File: config.mk
export PLATFORM = ihp-sg13g2
export DESIGN_NAME = switch_debounce
export DESIGN_NICKNAME = d
export VERILOG_FILES = /design/src/rtl/switch_debounce_pkg.sv /design/src/rtl/debounce_chan.sv /design/src/rtl/switch_debounce.sv
export SDC_FILE = /design/constraint.sdc
export NUM_CORES = 1
export LEC_CHECK = 0
export BUFFER_PORTS_ARGS = -buffer_cell sg13g2_buf_2
export CAP_MARGIN = 30
export CELL_PAD_IN_SITES_DETAIL_PLACEMENT = 0
export CELL_PAD_IN_SITES_GLOBAL_PLACEMENT = 1
export CORE_MARGIN = 20
export CORE_UTILIZATION = 32
export DETAILED_ROUTE_END_ITERATION = 16
export GPL_TIMING_DRIVEN = 0
export PLACE_DENSITY = 0.6
export SLEW_MARGIN = 0
export SYNTH_ARGS = -nofsm -noshare
export SYNTH_HDL_FRONTEND = slang
export SYNTH_SLANG_ARGS = --single-unit
File: constraint.sdc
create_clock -name clk -period 2.1 [get_ports clk]
set_input_delay 0.105 -clock clk [delete_from_list [all_inputs] [get_ports clk]]
set_output_delay 0.105 -clock clk [all_outputs]
set_load 0.05 [all_outputs]
File: src/rtl/switch_debounce_pkg.sv
// Shared constants and helpers for the switch conditioning and counter blocks.
package switch_debounce_pkg;

  // Bits needed to hold the values 0 .. value-1; returns 1 for value <= 2.
  function automatic int clog2(input int value);
    int result;
    int remain;
    result = 0;
    remain = value - 1;
    while (remain > 0) begin
      result = result + 1;
      remain = remain >> 1;
    end
    if (result == 0) result = 1;
    return result;
  endfunction

endpackage

File: src/rtl/debounce_chan.sv
// One switch channel: 2-flop synchronizer, stability counter, accepted level
// and registered one-cycle rise/fall pulses.
module debounce_chan
  import switch_debounce_pkg::*;
#(
  parameter int DEBOUNCE_CYCLES = 500000,
  parameter int CNT_W           = clog2(DEBOUNCE_CYCLES)
) (
  input  logic clk,
  input  logic rst,
  input  logic sw_in,
  output logic sw_out,
  output logic rise,
  output logic fall
);

  localparam logic [CNT_W-1:0] CNT_LAST = CNT_W'(DEBOUNCE_CYCLES - 1);

  logic             s1;
  logic             s2;
  logic             st;
  logic [CNT_W-1:0] cnt;

  if (DEBOUNCE_CYCLES < 2) begin : g_bad_cycles
    $error("debounce_chan: DEBOUNCE_CYCLES must be at least 2");
  end

  // NOTE: every flop here uses <= so all of them sample the pre-edge values;
  // blocking assignments would let s2 see this edge's s1 and shorten the chain.
  always_ff @(posedge clk or posedge rst) begin
    if (rst) begin
      s1   <= 1'b0;
      s2   <= 1'b0;
      st   <= 1'b0;
      cnt  <= '0;
      rise <= 1'b0;
      fall <= 1'b0;
    end else begin
      s1   <= sw_in;
      s2   <= s1;
      rise <= 1'b0;
      fall <= 1'b0;
      if (s2 == st) begin
        // Any agreeing cycle throws away a partial count, which rejects bounce.
        cnt <= '0;
      end else if (cnt == CNT_LAST) begin
        st   <= s2;
        cnt  <= '0;
        rise <= s2;
        fall <= ~s2;
      end else begin
        cnt <= cnt + CNT_W'(1);
      end
    end
  end

  assign sw_out = st;

endmodule

File: src/rtl/switch_debounce.sv
// Synchronises and debounces the board slide switches (bit 0..3 = m, n, u, v)
// and emits per-channel one-cycle rise/fall pulses.
module switch_debounce
  import switch_debounce_pkg::*;
#(
  parameter int WIDTH           = 4,
  parameter int DEBOUNCE_CYCLES = 500000,
  parameter int CNT_W           = clog2(DEBOUNCE_CYCLES)
) (
  input  logic             clk,
  input  logic             rst,
  input  logic [WIDTH-1:0] sw_in,
  output logic [WIDTH-1:0] sw_out,
  output logic [WIDTH-1:0] rise,
  output logic [WIDTH-1:0] fall
);

  for (genvar i = 0; i < WIDTH; i++) begin : g_chan
    debounce_chan #(
      .DEBOUNCE_CYCLES(DEBOUNCE_CYCLES),
      .CNT_W          (CNT_W)
    ) u_chan (
      .clk   (clk),
      .rst   (rst),
      .sw_in (sw_in[i]),
      .sw_out(sw_out[i]),
      .rise  (rise[i]),
      .fall  (fall[i])
    );
  end

endmodule

==> results.md, run 1 <==
* Area Growth Syn to Fin at 13.8%
* Clock Sinks at 96
* Clock insertion delay at the later pin of the skew report at 0.30 ns
* Synthesized Nets at 485
* Finished Cell Area at 9860 um^2
* Endpoints failing setup at 0
* Slew Viols, Final at 0
* Largest net degree at the start of global routing at 17
* Fillers at 1,625
* WL per Instance at 23.2 um
* Post-CTS sizing at 0
* Worst VDD drop at 0.00400 V
* Syn Area/Cell at 18.1 um^2
* Gpl congestion at 0.471
* Pwr dens at 433 nW/um^2
* DR iter-0 viols at 140
* Final hold violation count at 0
* Highest-count cells in the layout ignoring fill and taps: 96 x dfrbpq_1, 63 x nor2_1, 58 x buf_1
* Share of cells above drive strength 1 at 10.4%
* Hold_ws at 0.193 ns
* Worst slew margin at 86.6%
* Fin util at 37.8%
* Die ar. at 41,800 um^2
* Layout Cells excl Fill at 548
* TritonCTS clock tree: built
* Post-synth top area share at 54.3%
* Worst-path cell chain: buf_2 > nand4_1 > buf_2 > buf_1 > nor4_2 > mux2_1 > nor4_1
* Antenna violations before repair at 0
* Die Y at 205 um
* Net count, final at 556
* Clock Root Buffer: buf_8
* Final Cycle Share at 66.8%
* Status: finished, violations left
* Yosys reg bits at 96
* Clock Skew at 0.00765 ns
* Placed wire-length estimate at 9200 um
* Slew of the pin with the lowest slew margin at 0.336 ns
* Critical Path Slowest Stage Cell: nor4_2
* DP Area at 9040 um^2
* Cells after Synth at 479
* H-tree levels at 4
* Crit Path Max Fanout at 8
* Top cells by area, synth: dfrbpq_1 54%, xnor2_1 7.9%, nor2_1 5.3%
* Leakage at 1060 nW
* Vias in the first global route at 3,556
* Grt total ovfl at 0
* Placeable Area at 26,100 um^2
* RSZ-0062 raised after global routing: false
* Post-CTS setup buffers at 0
* First-pass GRT wire length at 21,400 um
* Floorplan row count at 42
* Crit. End Element: flip-flop
* F_max at 713 MHz
* Synth cell types at 28
* Syn Std Cell Area at 8660 um^2
* Minimum clock period at 1.40 ns
* Vias at 3,367
* Top Ports at 18
* Chip width at 205 um
* Arrival time at the worst endpoint at 1.56 ns
* Final WL at 12,700 um
* Data required, critical path at 2.26 ns
* Max-fanout violation count at 1
* Hold buffer count at CTS at 4
* Hold Path Class: reg -> reg
* Number of I/O port buffers at 17
* Initial Utilization at 33.2%
* Synthesis Warnings at 1
* Inserted Clock Buffers at 17
* # placed instances at 527
* DR vias/cell at 6.14
* CTS Buffer Depth at 2
* CP Launch Type: flip-flop
* Drc violations at 0
* Post-DRT Antenna Nets at 0
* Tot GR Track Use at 4.28%
* # diodes at 0
* Most common cell after layout, fill and taps aside: dfrbpq_1
* Failing checks: max-fanout violations
* TAP cells at 0
* CTS clk-pin slew, worst paths at 0.03 ns
* Seq/Total Area, Yosys at 54.3%
* Setup CP Type: reg -> reg
* Drt pass-1 iters at 4
* Crit-path leading delay family: simple AND/OR/NAND/NOR gates
* Critical path's largest stage delay at 0.27 ns
* Cell taking the most area after synthesis: dfrbpq_1
* Buf+Inv Stages, Crit Path at 3
* Top cell by count, worst path: buf_2
* Maxcap violations at 0
-- report_power, final --
part	total (mW)	internal (mW)	switching [mW]
logic	0.0878	0.0323	0.0555
clock network	1.67	1.14	0.527
registers	2.51	2.50	0.0139
total	4.27	3.67	0.596
-- registers in the layout (all words and copies together) (netlist names) --
register,count
g_chan.u_chan.s2,4
g_chan.u_chan.rise,4
g_chan.u_chan.cnt,76
g_chan.u_chan.fall,4
g_chan.u_chan.sw_out,4
g_chan.u_chan.s1,4
-- layout make-up --
cell class                      count  area, um^2  area share (%)
Sequential cell                    96        4700            47.7
Multi-Input combinational cell    307        3350            34.0
Clock buffer                       17         749            7.60
Timing Repair Buffer               52         445            4.51
Buffer                             44         434            4.40
Inverter                           32         174            1.77
-- cell families (layout without fill, tap and decap cells) --
logic type / count (synthesis) / after routing / share of synthesized area (%)
compound gates: 13 / 13 / 1.36
xor+xnor: 62 / 62 / 10.4
simple gates: 219 / 219 / 24.2
buf+inv: 76 / 145 / 7.02
flops: 96 / 96 / 54.3
mux: 13 / 13 / 2.74
-- layer usage --
metal	GRT usage [%]	wire length (um)	vias up
Metal2	10.1	6910	1521
Metal5	0	0	-
Metal4	0	15	0
Metal3	7.27	5770	12
Metal1	-	-	1834
-- final timing paths --
path | slack, ns | depth (start not counted) | from | to
setup / recovery | 0.70 | 7 | g_chan[0].u_chan.cnt[0]$_DFF_PP0_ | g_chan[0].u_chan.cnt[17]$_DFF_PP0_
hold / removal | 0.19 | 0 | g_chan[2].u_chan.s1$_DFF_PP0_ | g_chan[2].u_chan.s2$_DFF_PP0_
setup reg to reg | 0.70 | 7 | g_chan[0].u_chan.cnt[0]$_DFF_PP0_ | g_chan[0].u_chan.cnt[17]$_DFF_PP0_
hold reg to reg | 0.19 | 0 | g_chan[2].u_chan.s1$_DFF_PP0_ | g_chan[2].u_chan.s2$_DFF_PP0_
max in group asynchronous | 1.49 | 5 | rst | g_chan[0].u_chan.cnt[2]$_DFF_PP0_
min in group asynchronous | 0.29 | 4 | rst | g_chan[1].u_chan.sw_out$_DFFE_PP0P_
-- metrics by stage --
step | power (mW) | TNS (ns) | worst slack (ns)
floorplan | 2.59 | 0 | 0.132
global placement | 2.62 | -59.60 | -0.650
detailed placement | 2.62 | 0 | 0.723
CTS | 4.31 | 0 | 0.706
global route | 4.39 | 0 | 0.582
finish | 4.27 | 0 | 0.698
-- synth_stat cells --
cell type  instances
dfrbpq_1          96
nor2_1            63
xnor2_1           47
inv_1             32
nor3_1            32
buf_1             27
nor4_1            26
nand4_1           23
nand2_1           16
nand3_1           16
xor2_1            15
mux2_1            12
and4_1            10
buf_2             10
and3_1             9
a21oi_1            7
nor2b_1            7
o21ai_1            6
and2_1             5
buf_8              5
nor4_2             4
or3_1              3
buf_4              2
or4_1              2
mux2_2             1
nand3b_1           1
nor2_2             1
or2_1              1
-- worst reg2reg max path: cells and delay by family, from the launching register on --
kind	cells	stage delay, ns
simple gates	3	0.51
mux	1	0.22
flops	1	0.17
buf+inv	3	0.37
Power figures use the tool's default switching activity.
==> run 2: changes to the inputs <==
Settings changed: PLACE_DENSITY 0.6 to 0.58.
Clock period 2.1 ns to 1.43 ns, I/O delays scaled along.
==> results.md, run 2 (synthesized netlist as in run 1, its figures left out) <==
* Status: finished, violations left
* Failing checks: max-fanout violations
* Net Sw Frac at 14.0% (+0.027 points)
* Clock Root Buffer: buf_8
* Metal2 wire length at 6980 um (+1.1%)
* DR WL Metal3 at 5720 um (-0.83%)
* Crit. End Element: flip-flop
* Chip width at 205 um (unchanged)
* Placed wire-length estimate at 9390 um (+2.1%)
* F_max at 763 MHz (+6.9%)
* Minimum clock period at 1.31 ns (-0.0910 ns)
* Metal4 Routed Length at 51 um (+240%)
* Reg2reg end: g_chan[0].u_chan.cnt[18]$_DFF_PP0_
* Fin util at 38.1% (+0.23 points)
* CTS clk-pin slew, worst paths at 0.03 ns (about the same)
* DP Area at 9030 um^2 (-0.14%)
* DR iter-0 viols at 90 (-36%)
* Vias at 3,340 (-0.80%)
* FF-to-FF setup slack at 0.12 ns (-0.58 ns)
* Grt total ovfl at 0 (unchanged)
* Seq pwr share at 58.9% (about the same)
* CP Launch Type: flip-flop
* Critical Path Slowest Stage Cell: nor4_2
* Setup TNS at 0 ns (unchanged)
* Top Ports at 18 (unchanged)
* Worst-path cell chain: buf_2 > nand4_1 > buf_2 > buf_1 > nor4_2 > mux2_1 > nor4_1
* Clock Sinks at 96 (unchanged)
* FF-to-FF path depth at 7 (unchanged)
* Post-DRT Antenna Nets at 0 (unchanged)
* Buf+Inv Stages, Crit Path at 3 (unchanged)
* Finished Cell Area at 9920 um^2 (+0.61%)
* Vias in the first global route at 3,489 (-1.9%)
* Initial Utilization at 33.2% (unchanged)
* Hold_ws at 0.175 ns (-0.0185 ns)
* TAP cells at 0 (unchanged)
* Die ar. at 41,800 um^2 (unchanged)
* H-tree levels at 4 (unchanged)
* Maxcap violations at 0 (unchanged)
* Largest net degree at the start of global routing at 17 (unchanged)
* Net count, final at 562 (+1.1%)
* Pre-CTS WS at 0.0209 ns (-0.702 ns)
* Layout Cells excl Fill at 554 (+1.1%)
* Worst VDD drop at 0.0108 V (+170%)
* Clock insertion delay at the later pin of the skew report at 0.30 ns (about the same)
* Floorplan row count at 42 (unchanged)
* DR vias/cell at 6.03 (-1.9%)
* Final setup margin at 0.119 ns (-0.579 ns)
* Antenna violations before repair at 0 (unchanged)
* Crit Path Max Fanout at 8 (unchanged)
* Top cell by count, worst path: buf_2
* Hold Path Class: in -> async
* Data required, critical path at 1.59 ns (-0.67 ns)
* Arrival time at the worst endpoint at 1.47 ns (-0.09 ns)
* Clock Skew at 0.00771 ns (+0.0000555 ns)
* Clock share of power at 39.1% (about the same)
* Highest-count cells in the layout ignoring fill and taps: 96 x dfrbpq_1, 63 x nor2_1, 62 x buf_1
* Area Growth Syn to Fin at 14.5%
* CTS Buffer Depth at 2 (unchanged)
* Pwr dens at 632 nW/um^2 (+46%)
* Slew of the pin with the lowest slew margin at 0.300 ns (-0.0358 ns)
* WL per Instance at 23.0 um (-0.61%)
* Final Cycle Share at 91.7% (+25 points)
* Final hold violation count at 0 (unchanged)
* First-pass GRT wire length at 21,200 um (-0.95%)
* Psw at 877 uW (+47%)
* Drc violations at 0 (unchanged)
* TritonCTS clock tree: built
* Tot GR Track Use at 4.30% (+0.025 points)
* Gpl congestion at 0.481 (+2.2%)
* Power, Total at 6.27 mW (+47%)
* Worst slew margin at 88.0% (+1.4 points)
* Largest Register: g_chan.u_chan.cnt
* Inserted Clock Buffers at 17 (unchanged)
* Gate power share at 2.0% (about the same)
* Max reg flops at 76 (unchanged)
* Reg2reg start: g_chan[0].u_chan.cnt[0]$_DFF_PP0_
* # placed instances at 525 (-0.38%)
* Final WL at 12,800 um (+0.48%)
* Share of cells above drive strength 1 at 11.0% (+0.61 points)
* Setup CP Type: reg -> reg
* Leakage at 1060 nW (-0.43%)
* Slew Viols, Final at 0 (unchanged)
* Most common cell after layout, fill and taps aside: dfrbpq_1
* Max-fanout violation count at 1 (unchanged)
* Number of I/O port buffers at 17 (unchanged)
* Critical path's largest stage delay at 0.22 ns (-0.05 ns)
* Design internal power at 5.39 mW (+47%)
* Placeable Area at 26,100 um^2 (unchanged)
* RSZ-0062 raised after global routing: false
* # diodes at 0 (unchanged)
* Endpoints failing setup at 0 (unchanged)
* Crit-path leading delay family: simple AND/OR/NAND/NOR gates
* Die Y at 205 um (unchanged)
* Drt pass-1 iters at 4 (unchanged)
run 2: worst max-delay path by stage:
stage          cells after the start  slack [ns]                                  end                         startpoint
3_3_place_gp                       2       -0.16  g_chan[3].u_chan.sw_out$_DFFE_PP0P_                                rst
6_report                           7        0.12   g_chan[0].u_chan.cnt[18]$_DFF_PP0_  g_chan[0].u_chan.cnt[0]$_DFF_PP0_
2_1_floorplan                      5        0.25   g_chan[2].u_chan.cnt[16]$_DFF_PP0_  g_chan[2].u_chan.cnt[0]$_DFF_PP0_
4_1_cts                            7        0.05   g_chan[0].u_chan.cnt[18]$_DFF_PP0_  g_chan[0].u_chan.cnt[0]$_DFF_PP0_
5_1_grt                            7       0.007   g_chan[0].u_chan.cnt[17]$_DFF_PP0_  g_chan[0].u_chan.cnt[0]$_DFF_PP0_
3_5_place_dp                       7        0.02   g_chan[0].u_chan.cnt[18]$_DFF_PP0_  g_chan[0].u_chan.cnt[0]$_DFF_PP0_
run 2: area by class of cell:
type | instances | area (um^2)
clock buffers | 17 | 749
plain buffers | 44 | 434
multi-input cells | 307 | 3360
flip-flops and latches | 96 | 4700
inverters | 32 | 176
repair buffers | 58 | 492
fillers | 1627 | 16100
run 2: repair_timing:
| item | in CTS | in global routing |
|---|---|---|
| hold buffers | 4 | 0 |
| hold endpoints to repair | 4 | 0 |
| setup buffers | 0 | 8 |
| gates resized for setup | 0 | 1 |
| endpoints found under the setup margin | 0 | 6 |
run 2: worst reg2reg max path, stage by stage (launching register included):
cell and delay [ns]:
dfrbpq_1 0.17, buf_2 0.10, nand4_1 0.12, buf_2 0.11, buf_1 0.15, nor4_2 0.22, mux2_1 0.21, nor4_1 0.11
run 2: power by group through the flow:
stage | logic [mW] | registers, mW | clock network (mW)
after global placement | 0.106 | 3.73 | 0
after floorplan | 0.0783 | 3.72 | 0
after global routing | 0.144 | 3.69 | 2.60
final | 0.126 | 3.69 | 2.45
after detailed placement | 0.124 | 3.72 | 0
after CTS | 0.131 | 3.69 | 2.51
run 2: routing by layer:
| layer | track usage, % | share of wire (%) |
|---|---|---|
| Metal5 | 0 | 0 |
| Metal4 | 0 | 0.40 |
| Metal3 | 7.06 | 45 |
| Metal2 | 10.5 | 55 |
==> run 3: changes to the inputs <==
Settings changed: CTS_BUF_LIST from default to sg13g2_buf_4 sg13g2_buf_8.
==> results.md, run 3 (synthesized netlist as in run 1, its figures left out) <==
* Max-fanout violation count at 1 (unchanged)
* Top Ports at 18 (unchanged)
* Clock insertion delay at the later pin of the skew report at 0.23 ns (-0.07 ns)
* Area Growth Syn to Fin at 10.5%
* Share of cells above drive strength 1 at 11.2% (+0.18 points)
* Placeable Area at 26,100 um^2 (unchanged)
* RSZ-0062 raised after global routing: false
* WL per Instance at 22.9 um (-0.45%)
* Pre-CTS WS at 0.0209 ns (unchanged)
* Hold_ws at 0.194 ns (+0.0191 ns)
* Setup CP Type: reg -> reg
* Arrival time at the worst endpoint at 1.41 ns (-0.06 ns)
* DR iter-0 viols at 78 (-13%)
* Fillers at 1,660 (+2.0%)
* Die Y at 205 um (unchanged)
* Gpl congestion at 0.481 (unchanged)
* Most common cell after layout, fill and taps aside: dfrbpq_1
* Worst slew margin at 87.7% (-0.31 points)
* Placed wire-length estimate at 9390 um (unchanged)
* Multi-input gate area at 3360 um^2 (unchanged)
* Maxcap violations at 0 (unchanged)
* Minimum clock period at 1.32 ns (+0.00656 ns)
* Hold Path Stages at 0
* CTS Buffer Depth at 2 (unchanged)
* Clock Skew at 0.00205 ns (-0.00565 ns)
* Initial Utilization at 33.2% (unchanged)
* FF-to-FF path depth at 7 (unchanged)
* Worst VDD drop at 0.00814 V (-24%)
* Status: finished, violations left
* Leakage at 1070 nW (+0.94%)
* Chip width at 205 um (unchanged)
* Vias at 3,340 (unchanged)
* Tot GR Track Use at 4.29% (-0.012 points)
* Data required, critical path at 1.52 ns (-0.07 ns)
* Floorplan row count at 42 (unchanged)
* Final Cycle Share at 92.2% (+0.46 points)
* TritonCTS clock tree: built
* Final hold violation count at 0 (unchanged)
* Hold Path Class: reg -> reg
* Antenna violations before repair at 0 (unchanged)
* Endpoints failing setup at 0 (unchanged)
* Slew Viols, Final at 0 (unchanged)
* DR vias/cell at 6.03 (unchanged)
* Grt total ovfl at 0 (unchanged)
* Die ar. at 41,800 um^2 (unchanged)
* Highest-count cells in the layout ignoring fill and taps: 96 x dfrbpq_1, 63 x nor2_1, 61 x buf_1
* # diodes at 0 (unchanged)
* CP Launch Type: flip-flop
* Slew of the pin with the lowest slew margin at 0.307 ns (+0.00768 ns)
* Clock Sinks at 96 (unchanged)
* Drc violations at 0 (unchanged)
* Power, Total at 5.31 mW (-15%)
* Net count, final at 562 (unchanged)
* Pwr dens at 555 nW/um^2 (-12%)
* Number of I/O port buffers at 17 (unchanged)
* Largest Register: g_chan.u_chan.cnt
* Drt pass-1 iters at 4 (unchanged)
* Final setup margin at 0.112 ns (-0.00656 ns)
* Largest net degree at the start of global routing at 17 (unchanged)
* Clock Root Buffer: buf_8
* Max reg flops at 76 (unchanged)
* Vias in the first global route at 3,495 (+0.17%)
* Final WL at 12,700 um (-0.45%)
* Inserted Clock Buffers at 17 (unchanged)
* Register area at 4700 um^2 (unchanged)
* H-tree levels at 4 (unchanged)
* Crit. End Element: flip-flop
* Crit Path Max Fanout at 8 (unchanged)
* Failing checks: max-fanout violations
* Post-DRT Antenna Nets at 0 (unchanged)
* TAP cells at 0 (unchanged)
* First-pass GRT wire length at 21,100 um (-0.13%)
* F_max at 759 MHz (-0.50%)
* CTS clk-pin slew, worst paths at 0.03 ns (about the same)
run 3: worst paths after layout:
path | slack (ns) | from | to
setup reg to reg | 0.11 | g_chan[3].u_chan.cnt[0]$_DFF_PP0_ | g_chan[3].u_chan.cnt[17]$_DFF_PP0_
hold / removal | 0.19 | g_chan[2].u_chan.s1$_DFF_PP0_ | g_chan[2].u_chan.s2$_DFF_PP0_
setup / recovery | 0.11 | g_chan[3].u_chan.cnt[0]$_DFF_PP0_ | g_chan[3].u_chan.cnt[17]$_DFF_PP0_
hold reg to reg | 0.19 | g_chan[2].u_chan.s1$_DFF_PP0_ | g_chan[2].u_chan.s2$_DFF_PP0_
max in group asynchronous | 0.61 | rst | g_chan[1].u_chan.cnt[11]$_DFF_PP0_
min in group asynchronous | 0.25 | rst | g_chan[1].u_chan.cnt[8]$_DFF_PP0_
run 3: layout make-up:
type                            count  share of cell area [%]
Sequential cell                    96                    49.1
Multi-Input combinational cell    307                    35.1
Timing Repair Buffer               58                    5.16
Buffer                             44                    4.53
Clock buffer                       17                    4.19
Inverter                           32                    1.84
run 3: critical path: stages (launching register included):
cell and delay, ns:
dfrbpq_1 0.17, buf_2 0.10, nand4_1 0.11, buf_2 0.11, buf_1 0.16, nor4_2 0.21, mux2_1 0.21, nor4_1 0.12
run 3: per-layer routing:
| layer | wire [um] | GRT usage (%) | vias up |
|---|---|---|---|
| Metal5 | 0 | 0 | - |
| Metal4 | 97 | 0 | 0 |
| Metal2 | 6890 | 10.1 | 1478 |
| Metal3 | 5700 | 7.34 | 19 |
| Metal1 | - | - | 1843 |
run 3: stage by stage:
| step | instances | instance area, um^2 | TNS (ns) | utilization [%] |
|---|---|---|---|---|
| after floorplan | 479 | 8670 | 0 | - |
| after global placement | 496 | 8820 | -11.92 | 33.8 |
| after detailed placement | 525 | 9030 | 0 | 34.6 |
| after CTS | 546 | 9500 | 0 | 36.4 |
| after global routing | 554 | 9570 | 0 | 36.7 |
| final | 554 | 9570 | 0 | 36.7 |
run 3: power by group:
part	switching [mW]	internal [mW]	total, mW
Combinational	0.0797	0.0467	0.126
Sequential	0.0204	3.67	3.69
Clock	0.636	0.865	1.50
Total	0.736	4.58	5.31
run 3: timing repair:
action | CTS | global route
setup endpoints to repair | 0 | 6
hold endpoints to repair | 4 | 0
setup buffers | 0 | 8
gates resized for setup | 0 | 2
hold buffers | 4 | 0
